## config.mk

```make
export PLATFORM = asap7
export DESIGN_NAME = shift_add_mult_ctrl
export DESIGN_NICKNAME = d
export VERILOG_FILES = /design/src/rtl/mult_pkg.sv /design/src/rtl/shift_add_mult_ctrl.sv
export SDC_FILE = /design/constraint.sdc
export NUM_CORES = 1
export LEC_CHECK = 0
export ABC_AREA = 1
export BUFFER_PORTS_ARGS = -buffer_cell BUFx2_ASAP7_75t_R
export CORE_MARGIN = 1.5
export CORE_UTILIZATION = 50
export CORNER = BC
export DETAILED_ROUTE_END_ITERATION = 8
export GPL_ROUTABILITY_DRIVEN = 0
export PLACE_DENSITY = 0.76
export SETUP_SLACK_MARGIN = 40.0
export SKIP_CTS_REPAIR_TIMING = 1
export SLEW_MARGIN = 20
export SYNTH_ARGS = -nofsm -noshare
export SYNTH_HDL_FRONTEND = slang
export SYNTH_SLANG_ARGS = --single-unit
```

## constraint.sdc

```tcl
# times in ps, capacitances in fF
create_clock -name clk -period 180 [get_ports clk]
set_input_delay 9 -clock clk [delete_from_list [all_inputs] [get_ports clk]]
set_output_delay 9 -clock clk [all_outputs]
set_load 1 [all_outputs]
```

## src/rtl/mult_pkg.sv

```systemverilog
// Shared types and constants for the shift-and-add multiplier controller.
package mult_pkg;

    localparam int unsigned MULT_W = 16;

    typedef enum logic [1:0] {
        IDLE = 2'd0,
        RUN  = 2'd1,
        DONE = 2'd2
    } mult_state_e;

endpackage

```

## src/rtl/shift_add_mult_ctrl.sv

```systemverilog
// Sequential unsigned W x W multiplier: drives one external W-bit adder through W
// shift-and-add steps and registers the 2W-bit product.
module shift_add_mult_ctrl
    import mult_pkg::*;
#(
    parameter int unsigned W  = MULT_W,
    parameter int unsigned CW = $clog2(W)
) (
    input  logic           clk,
    input  logic           rst_n,
    input  logic           start,
    input  logic [W-1:0]   multiplicand,
    input  logic [W-1:0]   multiplier,
    output logic [W-1:0]   add_op_a,
    output logic [W-1:0]   add_op_b,
    input  logic [W-1:0]   add_sum,
    input  logic           add_cout,
    output logic           busy,
    output logic           done,
    output logic [2*W-1:0] product
);

    localparam logic [CW-1:0] LastStep = CW'(W - 1);

    mult_state_e    state_q, state_d;
    logic [W-1:0]   mcand_q, mcand_d;
    logic [W-1:0]   acc_hi_q, acc_hi_d;
    logic [W-1:0]   acc_lo_q, acc_lo_d;
    logic [CW-1:0]  cnt_q, cnt_d;
    logic [2*W-1:0] product_q, product_d;
    logic [2*W-1:0] acc_shift;

    // Adder operands come straight from registers so they are never X outside RUN.
    assign add_op_a = acc_hi_q;
    assign add_op_b = acc_lo_q[0] ? mcand_q : '0;

    // Carry lands in the new MSB; the consumed multiplier bit falls off the bottom.
    assign acc_shift = {add_cout, add_sum, acc_lo_q[W-1:1]};

    always_comb begin
        state_d   = state_q;
        mcand_d   = mcand_q;
        acc_hi_d  = acc_hi_q;
        acc_lo_d  = acc_lo_q;
        cnt_d     = cnt_q;
        product_d = product_q;
        case (state_q)
            IDLE: begin
                if (start) begin
                    mcand_d  = multiplicand;
                    acc_hi_d = '0;
                    acc_lo_d = multiplier;
                    cnt_d    = '0;
                    state_d  = RUN;
                end
            end
            RUN: begin
                acc_hi_d = acc_shift[2*W-1:W];
                acc_lo_d = acc_shift[W-1:0];
                cnt_d    = cnt_q + CW'(1);
                if (cnt_q == LastStep) begin
                    product_d = acc_shift;
                    state_d   = DONE;
                end
            end
            DONE: begin
                state_d = IDLE;
            end
            default: begin
                state_d = IDLE;
            end
        endcase
    end

    always_ff @(posedge clk or negedge rst_n) begin
        if (!rst_n) begin
            state_q   <= IDLE;
            mcand_q   <= '0;
            acc_hi_q  <= '0;
            acc_lo_q  <= '0;
            cnt_q     <= '0;
            product_q <= '0;
        end else begin
            state_q   <= state_d;
            mcand_q   <= mcand_d;
            acc_hi_q  <= acc_hi_d;
            acc_lo_q  <= acc_lo_d;
            cnt_q     <= cnt_d;
            product_q <= product_d;
        end
    end

    assign busy    = (state_q == RUN);
    assign done    = (state_q == DONE);
    assign product = product_q;

endmodule

```

==> flow_summary.ini, run 1 <==
[global_routing]
m2_usage_pct = 17.12
grt_pass1_vias = 4152
grt_pass1_wl_mm = 2.077
grt_max_degree = 49
m3_usage_pct = 15.13
globalRoutem4Util_pct = 2.244
grt_busiest_layer = M2
overflow = 0
grt.total_usage_pct = 7.654

[cts]
htree_levels = 3
cts.sinks = 86
clk_latency_ps = 47
cts_made_buffers = 9
clk_path_buf_depth = 2
cts_root_buf = BUFx4
clk_pin_slew_ps = 19
tritoncts = built

[worst_setup_path]
slowest_delay_ps = 59
worstPathRequired_ps = 214
critPathTopFamily = buffers and inverters
r2r_cells = 7
r2r-end = acc_lo_q[6]$_DFFE_PN0P_
crit_path_start_kind = register
crit_path_top_delay_cell = DFFASRHQNx1
crit_arrival_ps = 216
r2r-start = state_q[1]$_DFFE_PN0P_
path_cells = INVx2 > BUFx3 > AOI21x1 > BUFx3 > BUFx12f > BUFx3 > AOI21x1
worstPathMaxFanout = 12
worst_path_most_repeated_cell = BUFx3
crit_buf_inv = 5
critical_path_class = reg -> reg
worst_setup_path_end_kind = register
rrSetupSlack_ps = -2

[timing]
finalWorstSetupSlack_ps = -2.183
rsz0062_at_grt = true
worstMarginPinSlew_ps = 103.8
min_period_ps = 182.2
clock-skew-final_ps = 2.712
worst_hold_slack_ps = 8.545
tns_ps = -5.123
slew_headroom_pct = 67.57
final_max_slew_viol_count = 0
timing.final.crit_share_pct = 101.2
finalHoldViolations = 0
setup_viol = 3
fmax_ghz = 5.489

[logic_synthesis]
yosysTopAreaCell = DFFASRHQNx1
synthTopCellsByArea = DFFASRHQNx1 (51%), OAI21x1 (12%), NOR2x1 (7.3%), AOI21x1 (6.2%), INVx1 (5.9%)
synthesis.area_um2 = 63.83
synth_cell_types = 21
ys.warnings.count = 1
syn-mean-instance-area_um2 = 0.1478
synth_top_area_share_pct = 51.07
synthCells = 432
yosysSeqAreaShare_pct = 51.07
ys_ff_latch = 86

[floorplan]
coreArea_um2 = 124.9
row_count = 41
fp.dieH_um = 14.30
initial_utilization_pct = 51.09
dieArea_um2 = 204.4
die_w_um = 14.30
io_pins = 118

[placement]
portBuffers = 117
dp.cells = 711
place_hpwl_um = 976.1
place_ws_ps = 7.322

[routing]
m4_length_um = 128
drc_errors = 0
vias = 5316
dr_wl_m3_um = 827
firstDrtPassIters = 4
detail-route-antenna-nets = 0
drt-initial-drc-count = 78
wirelength_mm = 1.570
routed_via_density = 5.829
m2_length_um = 547
wl_per_cell_um = 1.721

[pwr]
switching_share_pct = 38.95
internal_power_mw = 2.583
p_per_area_mw_per_mm2 = 42690
vdd.ir_drop.worst_uv = 24880
p_seq_share_pct = 34.9
pwr-share-clk_pct = 12.5
p_sw_mw = 1.648
p_leak_nw = 52.33
p_comb_share_pct = 52.6

[min_path]
holdPathStages = 6
min_from = add_sum[7]
holdCritPathClass = in -> reg
min_to = product[22]$_DFFE_PN0P_

[layout]
diodes = 0
fin_cells = 912
post_route_cells_drive_above_1_share_pct = 46.39
final_core_util_pct = 79.31
area_growth_pct = 55.23
nNetsFinal = 877

[run_status]
violations = negative setup slack
outcome = complete, but fails checks

[run]
maxCapViolations = 0
cell type report:
type,count,area [µm²]
timing repair buffer,322,27.53
tie,86,3.762
multi-input combinational,232,26.73
inverter,88,3.966
clock inverter,1,0.07290
fill,536,25.85
sequential,86,32.60
clock buffer,15,2.041
tap,82,2.391
placed cells by master, fill, tap and decap left out:
master / instances
TIEHIx1: 86
BUFx12: 3
BUFx12f: 7
INVx5: 1
NAND2x1: 34
AND2x4: 1
NOR2x2: 32
BUFx4: 9
BUFx2: 239
OA21x2: 2
OAI22x1: 16
INVx1: 84
BUFx3: 50
AOI21x1: 34
AO21x1: 17
BUFx4f: 1
INVx3: 2
BUFx6f: 25
NOR2x1: 22
INVx2: 2
NAND2x2: 6
XOR2x2: 1
BUFx8: 2
BUFx10: 1
DFFASRHQNx1: 86
NAND3x2: 1
OAI21x1: 66
worst max path at each step:
stage / start / endpoint / slack (ps) / cells after the start
2_1_floorplan: state_q[0]$_DFFE_PN0P_ / acc_lo_q[10]$_DFFE_PN0P_ / 27 / 6
3_3_place_gp: state_q[1]$_DFFE_PN0P_ / cnt_q[2]$_DFFE_PN0P_ / 10 / 6
3_5_place_dp: state_q[1]$_DFFE_PN0P_ / cnt_q[2]$_DFFE_PN0P_ / 7 / 6
4_1_cts: state_q[1]$_DFFE_PN0P_ / busy / -23 / 4
5_1_grt: state_q[1]$_DFFE_PN0P_ / acc_lo_q[7]$_DFFE_PN0P_ / -4 / 7
6_report: state_q[1]$_DFFE_PN0P_ / acc_lo_q[6]$_DFFE_PN0P_ / -2 / 7
worst min-delay path, delay by kind of cell:
kind	cells	cell delay, ps
AO/OA/AOI/OAI	1	7
buffers and inverters	5	53
cell families (layout without fill, tap and decap cells):
kind of cell	Yosys count	in the layout	share of synthesized area, %
AO/OA/AOI/OAI	135	135	24.58
XOR/XNOR	1	1	0.2513
buffers and inverters	114	426	10.23
flip-flops	86	86	51.07
other	1	86	0.06852
AND/OR/NAND/NOR	95	96	13.80
state kept, by name (all words and copies together) (netlist names):
signal,count
add_op_a,16
mcand_q,16
product,32
cnt_q,4
acc_lo_q,16
state_q,2
power by group through the flow:
stage                     clock [mW]  combinational [mW]  sequential, mW
after floorplan                    0                1.30            1.45
after global placement             0                1.71            1.48
after detailed placement           0                1.73            1.49
after CTS                      0.533                1.73            1.47
after global routing           0.555                2.34            1.49
final                          0.529                2.22            1.48
routing by layer:
| layer | vias to the layer above | part of all wire, % |
|---|---|---|
| M3 | 316 | 53 |
| M6 | 0 | 0 |
| M7 | - | 0 |
| M2 | 2886 | 35 |
| M4 | 78 | 8.2 |
| M1 | 2036 | - |
| M5 | 0 | 4.3 |
synthesized netlist by cell type:
cell,count
AND2x4,1
AO21x1,17
AOI21x1,34
BUFx2,13
BUFx3,2
BUFx4f,3
BUFx6f,8
DFFASRHQNx1,86
INVx1,86
INVx2,1
INVx3,1
NAND2x1,36
NAND2x2,3
NAND3x2,1
NOR2x1,53
NOR2x2,1
OA21x2,2
OAI21x1,66
OAI22x1,16
TIEHIx1,1
XOR2x2,1
through the flow:
step	power (mW)	instance area, µm²
floorplan	2.750	68.28
global placement	3.194	78.66
detailed placement	3.224	78.66
CTS	3.737	80.77
global route	4.387	99.09
finish	4.230	99.09
Power figures use the tool's default switching activity.
==> run 2, diff against run 1 <==
--- a/config.mk
+++ b/config.mk
@@ -13,9 +13,9 @@
 export DETAILED_ROUTE_END_ITERATION = 8
 export GPL_ROUTABILITY_DRIVEN = 0
 export PLACE_DENSITY = 0.76
+export REMOVE_ABC_BUFFERS = 1
 export SETUP_SLACK_MARGIN = 40.0
 export SKIP_CTS_REPAIR_TIMING = 1
-export SLEW_MARGIN = 20
 export SYNTH_ARGS = -nofsm -noshare
 export SYNTH_HDL_FRONTEND = slang
 export SYNTH_SLANG_ARGS = --single-unit
==> flow_summary.ini, run 2 (synthesized netlist as in run 1, its figures left out) <==
[routing]
wl_per_cell_um = 1.899
routed_via_density = 6.038
wirelength_mm = 1.747
dr_wl_m3_um = 920
vias = 5555
m4_length_um = 176
firstDrtPassIters = 3
detail-route-antenna-nets = 0
drc_errors = 0
drt-initial-drc-count = 102
m2_length_um = 559

[worst_setup_path]
worstPathMaxFanout = 7
rrSetupSlack_ps = 9
r2r-end = acc_lo_q[11]$_DFFE_PN0P_
crit_path_top_delay_cell = DFFASRHQNx1
worstPathRequired_ps = 171
crit_arrival_ps = 165
crit_path_start_kind = register
worst_setup_path_end_kind = output port
worst_path_most_repeated_cell = BUFx6f
path_cells = INVx2 > NOR2x2 > BUFx6f > BUFx6f
slowest_delay_ps = 57
r2r-start = state_q[1]$_DFFE_PN0P_
crit_path_end = busy
r2r_cells = 6
cp-startpoint = state_q[1]$_DFFE_PN0P_
critical_path_class = reg -> out

[floorplan]
initial_utilization_pct = 51.09
row_count = 41
die_w_um = 14.30
dieArea_um2 = 204.4
fp.dieH_um = 14.30
io_pins = 118
coreArea_um2 = 124.9

[layout]
mostFrequentLayoutCell = BUFx2
layout_common_cells = BUFx2 (239), DFFASRHQNx1 (86), TIEHIx1 (86), INVx1 (85), OAI21x1 (66)
largest_reg_flops = 32
area_growth_pct = 56.83
final_core_util_pct = 80.13
diodes = 0
post_route_cells_drive_above_1_share_pct = 47.02
nNetsFinal = 886

[timing]
worst_hold_slack_ps = 2.009
final_max_slew_viol_count = 0
slew_headroom_pct = 75.72
timing.final.crit_share_pct = 96.64
min_period_ps = 174.0
fmax_ghz = 5.749
rsz0062_at_grt = true
clock-skew-final_ps = 2.847
tns_ps = 0
finalHoldViolations = 0
setup_viol = 0
worstMarginPinSlew_ps = 77.69

[pwr]
p_leak_nw = 54.74
p_per_area_mw_per_mm2 = 42550
vdd.ir_drop.worst_uv = 27960

[global_routing]
grt.total_usage_pct = 7.553
grt_pass1_wl_mm = 2.035
overflow = 0
grt_max_degree = 35
grt_pass1_vias = 4214

[placement]
portBuffers = 117
place_hpwl_um = 971.3

[cts]
htree_levels = 3
clk_latency_ps = 48
clk_path_buf_depth = 2
cts_made_buffers = 9
tritoncts = built
cts.sinks = 86
cts_root_buf = BUFx4
clk_pin_slew_ps = 19

[run_status]
outcome = finished clean

[run]
maxCapViolations = 0

[min_path]
holdCritPathClass = in -> async
[run 2: cell count changes in the layout (fill, tap and decap cells not counted), moves of 2 or more]
| cell | change |
|---|---|
| BUFx6f | +8 |
| BUFx8 | -2 |
| BUFx3 | +2 |
| NAND2x1 | -2 |
[run 2: critical path: cells and delay by family, from the launching register on]
family | cells | cell delay [ps]
flip-flops | 1 | 57
buffers and inverters | 3 | 45
AND/OR/NAND/NOR | 1 | 13
[run 2: stage by stage]
stage	instances	instance area, µm²	worst slack, ps	power [mW]
after global placement	711	78.31	11.70	3.177
after global routing	920	100.1	-1.193	4.400
after floorplan	491	64.91	-150.5	2.680
final	920	100.1	6.046	4.259
after detailed placement	711	78.31	8.469	3.206
after CTS	726	80.15	-16.41	3.673
[run 2: how the worst min path moves through the flow]
stage          slack, ps                       to  cells past startpoint       startpoint
2_1_floorplan         -8  acc_lo_q[0]$_DFFE_PN0P_                      0            rst_n
3_3_place_gp          23   mcand_q[9]$_DFFE_PN0P_                      1            rst_n
3_5_place_dp          24   mcand_q[9]$_DFFE_PN0P_                      3  multiplicand[9]
4_1_cts              -29   mcand_q[4]$_DFFE_PN0P_                      3  multiplicand[4]
5_1_grt                2  add_op_a[8]$_DFFE_PN0P_                      4            rst_n
6_report               2  add_op_a[8]$_DFFE_PN0P_                      4            rst_n
[run 2: final cells by class]
class | count | area, µm²
clock buffers | 13 | 1.691
clock inverters | 2 | 0.1458
tie cells | 86 | 3.762
fillers | 497 | 24.83
well taps | 82 | 2.391
flip-flops and latches | 86 | 32.60
multi-input cells | 231 | 26.70
inverters | 88 | 3.966
repair buffers | 332 | 28.85
[run 2: where the power goes]
group          internal, mW  switching, mW
Sequential             1.20          0.277
Clock                 0.244          0.247
Combinational          1.12           1.17
[run 2: per-layer routing]
metal	GRT usage, %	part of all wire [%]
M4	2.720	10
M2	15.92	32
M6	0	0
M5	2.950	5.1
M3	15.39	53
M7	0	0
==> run 3, diff against run 2 <==
--- a/config.mk
+++ b/config.mk
@@ -10,12 +10,11 @@
 export CORE_MARGIN = 1.5
 export CORE_UTILIZATION = 50
 export CORNER = BC
+export CTS_BUF_LIST = BUFx8_ASAP7_75t_R
 export DETAILED_ROUTE_END_ITERATION = 8
 export GPL_ROUTABILITY_DRIVEN = 0
 export PLACE_DENSITY = 0.76
-export REMOVE_ABC_BUFFERS = 1
 export SETUP_SLACK_MARGIN = 40.0
-export SKIP_CTS_REPAIR_TIMING = 1
 export SYNTH_ARGS = -nofsm -noshare
 export SYNTH_HDL_FRONTEND = slang
 export SYNTH_SLANG_ARGS = --single-unit
==> flow_summary.ini, run 3 (synthesized netlist as in run 1, its figures left out) <==
[pwr]
vdd.ir_drop.worst_uv = 30520
p_per_area_mw_per_mm2 = 44310
p_leak_nw = 53.52

[floorplan]
fp.dieH_um = 14.30
io_pins = 118
dieArea_um2 = 204.4
row_count = 41
coreArea_um2 = 124.9
die_w_um = 14.30
initial_utilization_pct = 51.09

[worst_setup_path]
worst_setup_path_end_kind = register
path_cells = BUFx3 > AND2x4 > NAND2x2 > BUFx12f > NOR2x1 > AOI21x1
critPathTopFamily = flip-flops
crit_buf_inv = 2
worstPathMaxFanout = 12
crit_path_top_delay_cell = DFFASRHQNx1
critical_path_class = reg -> reg
slowest_delay_ps = 47
worstPathRequired_ps = 207
crit_path_start_kind = register
crit_arrival_ps = 183

[cts]
clk_path_buf_depth = 2
clk_pin_slew_ps = 13
clk_latency_ps = 41
cts.sinks = 86
cts_root_buf = BUFx8
tritoncts = built
htree_levels = 3
cts_made_buffers = 9

[global_routing]
overflow = 0
grt.total_usage_pct = 9.010
grt_max_degree = 49
grt_pass1_wl_mm = 2.436
grt_pass1_vias = 4886

[timing]
timing.final.crit_share_pct = 87.15
min_period_ps = 156.9
tns_ps = 0
worstMarginPinSlew_ps = 112.9
finalHoldViolations = 0
final_max_slew_viol_count = 0
worst_hold_slack_ps = 4.073
fmax_ghz = 6.375
rsz0062_at_grt = true
slew_headroom_pct = 64.72
clock-skew-final_ps = 2.366
setup_viol = 0

[layout]
post_route_cells_drive_above_1_share_pct = 44.70
largest_reg_flops = 32
fin_cells = 865
area_growth_pct = 52.58
layout_common_cells = BUFx2 (186), DFFASRHQNx1 (86), TIEHIx1 (86), INVx1 (85), OAI21x1 (66)
mostFrequentLayoutCell = BUFx2
diodes = 0
nNetsFinal = 830
post-route-cell-area_um2 = 97.39
n_fill_cell = 561

[run_status]
outcome = finished clean

[run]
maxCapViolations = 0

[routing]
detail-route-antenna-nets = 0
routed_via_density = 5.995
drc_errors = 0
drt-initial-drc-count = 94
wl_per_cell_um = 1.778
firstDrtPassIters = 2
wirelength_mm = 1.538
vias = 5186

[min_path]
holdCritPathClass = in -> reg

[placement]
portBuffers = 117
dpl_cell_area_um2 = 78.66
place_hpwl_um = 976.1
dp.cells = 711
run 3: cell types whose count changed in the layout (fill, tap and decap cells not counted), moves of 6 or more:
| cell | change |
|---|---|
| BUFx3 | -6 |
| NAND2x1 | -10 |
| BUFx8 | +11 |
| BUFx4 | -10 |
| BUFx2 | -53 |
| NAND2x2 | +10 |
run 3: layout make-up:
cell class,count,area [µm²],area share [%]
flip-flops and latches,86,32.60,33.47
tie cells,86,3.762,3.862
multi-input cells,231,27.34,28.07
repair buffers,276,25.11,25.78
clock inverters,5,0.2916,0.2994
clock buffers,11,1.925,1.976
inverters,88,3.980,4.087
well taps,82,2.391,2.455
run 3: worst paths after layout:
check | from | to | cells past startpoint | slack (ps)
worst max-delay path | state_q[1]$_DFFE_PN0P_ | mcand_q[8]$_DFFE_PN0P_ | 6 | 23
worst min-delay path | multiplicand[9] | mcand_q[9]$_DFFE_PN0P_ | 5 | 4
worst max register to register | state_q[1]$_DFFE_PN0P_ | mcand_q[8]$_DFFE_PN0P_ | 6 | 23
worst min register to register | add_op_a[3]$_DFFE_PN0P_ | add_op_a[3]$_DFFE_PN0P_ | 1 | 38
max in group asynchronous | rst_n | product[0]$_DFFE_PN0P_ | 6 | 127
min in group asynchronous | rst_n | product[26]$_DFFE_PN0P_ | 5 | 8
run 3: power breakdown:
part	leakage, nW	internal [mW]	switching [mW]
logic	41.5	1.12	1.17
registers	10.2	1.21	0.284
clock network	1.84	0.285	0.247
total	53.5	2.62	1.70
run 3: stage by stage:
step / util [%] / setup slack [ps] / total power, mW
finish: 77.96 / 23.13 / 4.316
floorplan: - / 27.28 / 2.750
global route: 77.96 / 19.94 / 4.473
global placement: 62.96 / 9.533 / 3.194
detailed placement: 62.96 / 7.322 / 3.224
CTS: 75.05 / 25.45 / 4.151
run 3: layer usage:
layer  vias up  wire length [µm]  track usage (%)
M1        1941                 -                -
M2        2825               525            19.35
M3         350               793            18.90
M4          70               151            2.320
M5           0                67            3.344
M6           0                 0                0
M7           -                 0                0
run 3: tightest hold or removal path, cell delays in order:
cell     delay [ps]
BUFx2            10
BUFx2            12
BUFx2            12
NOR2x1            7
AOI21x1           6
run 3: timing repair:
item                       CTS  global route
gates resized for setup     84            51
setup endpoints to repair  104           104
hold buffers                86             0
hold endpoints to repair   151             0
cloned                       6             5
pin swaps                    7             8
setup buffers               29            12
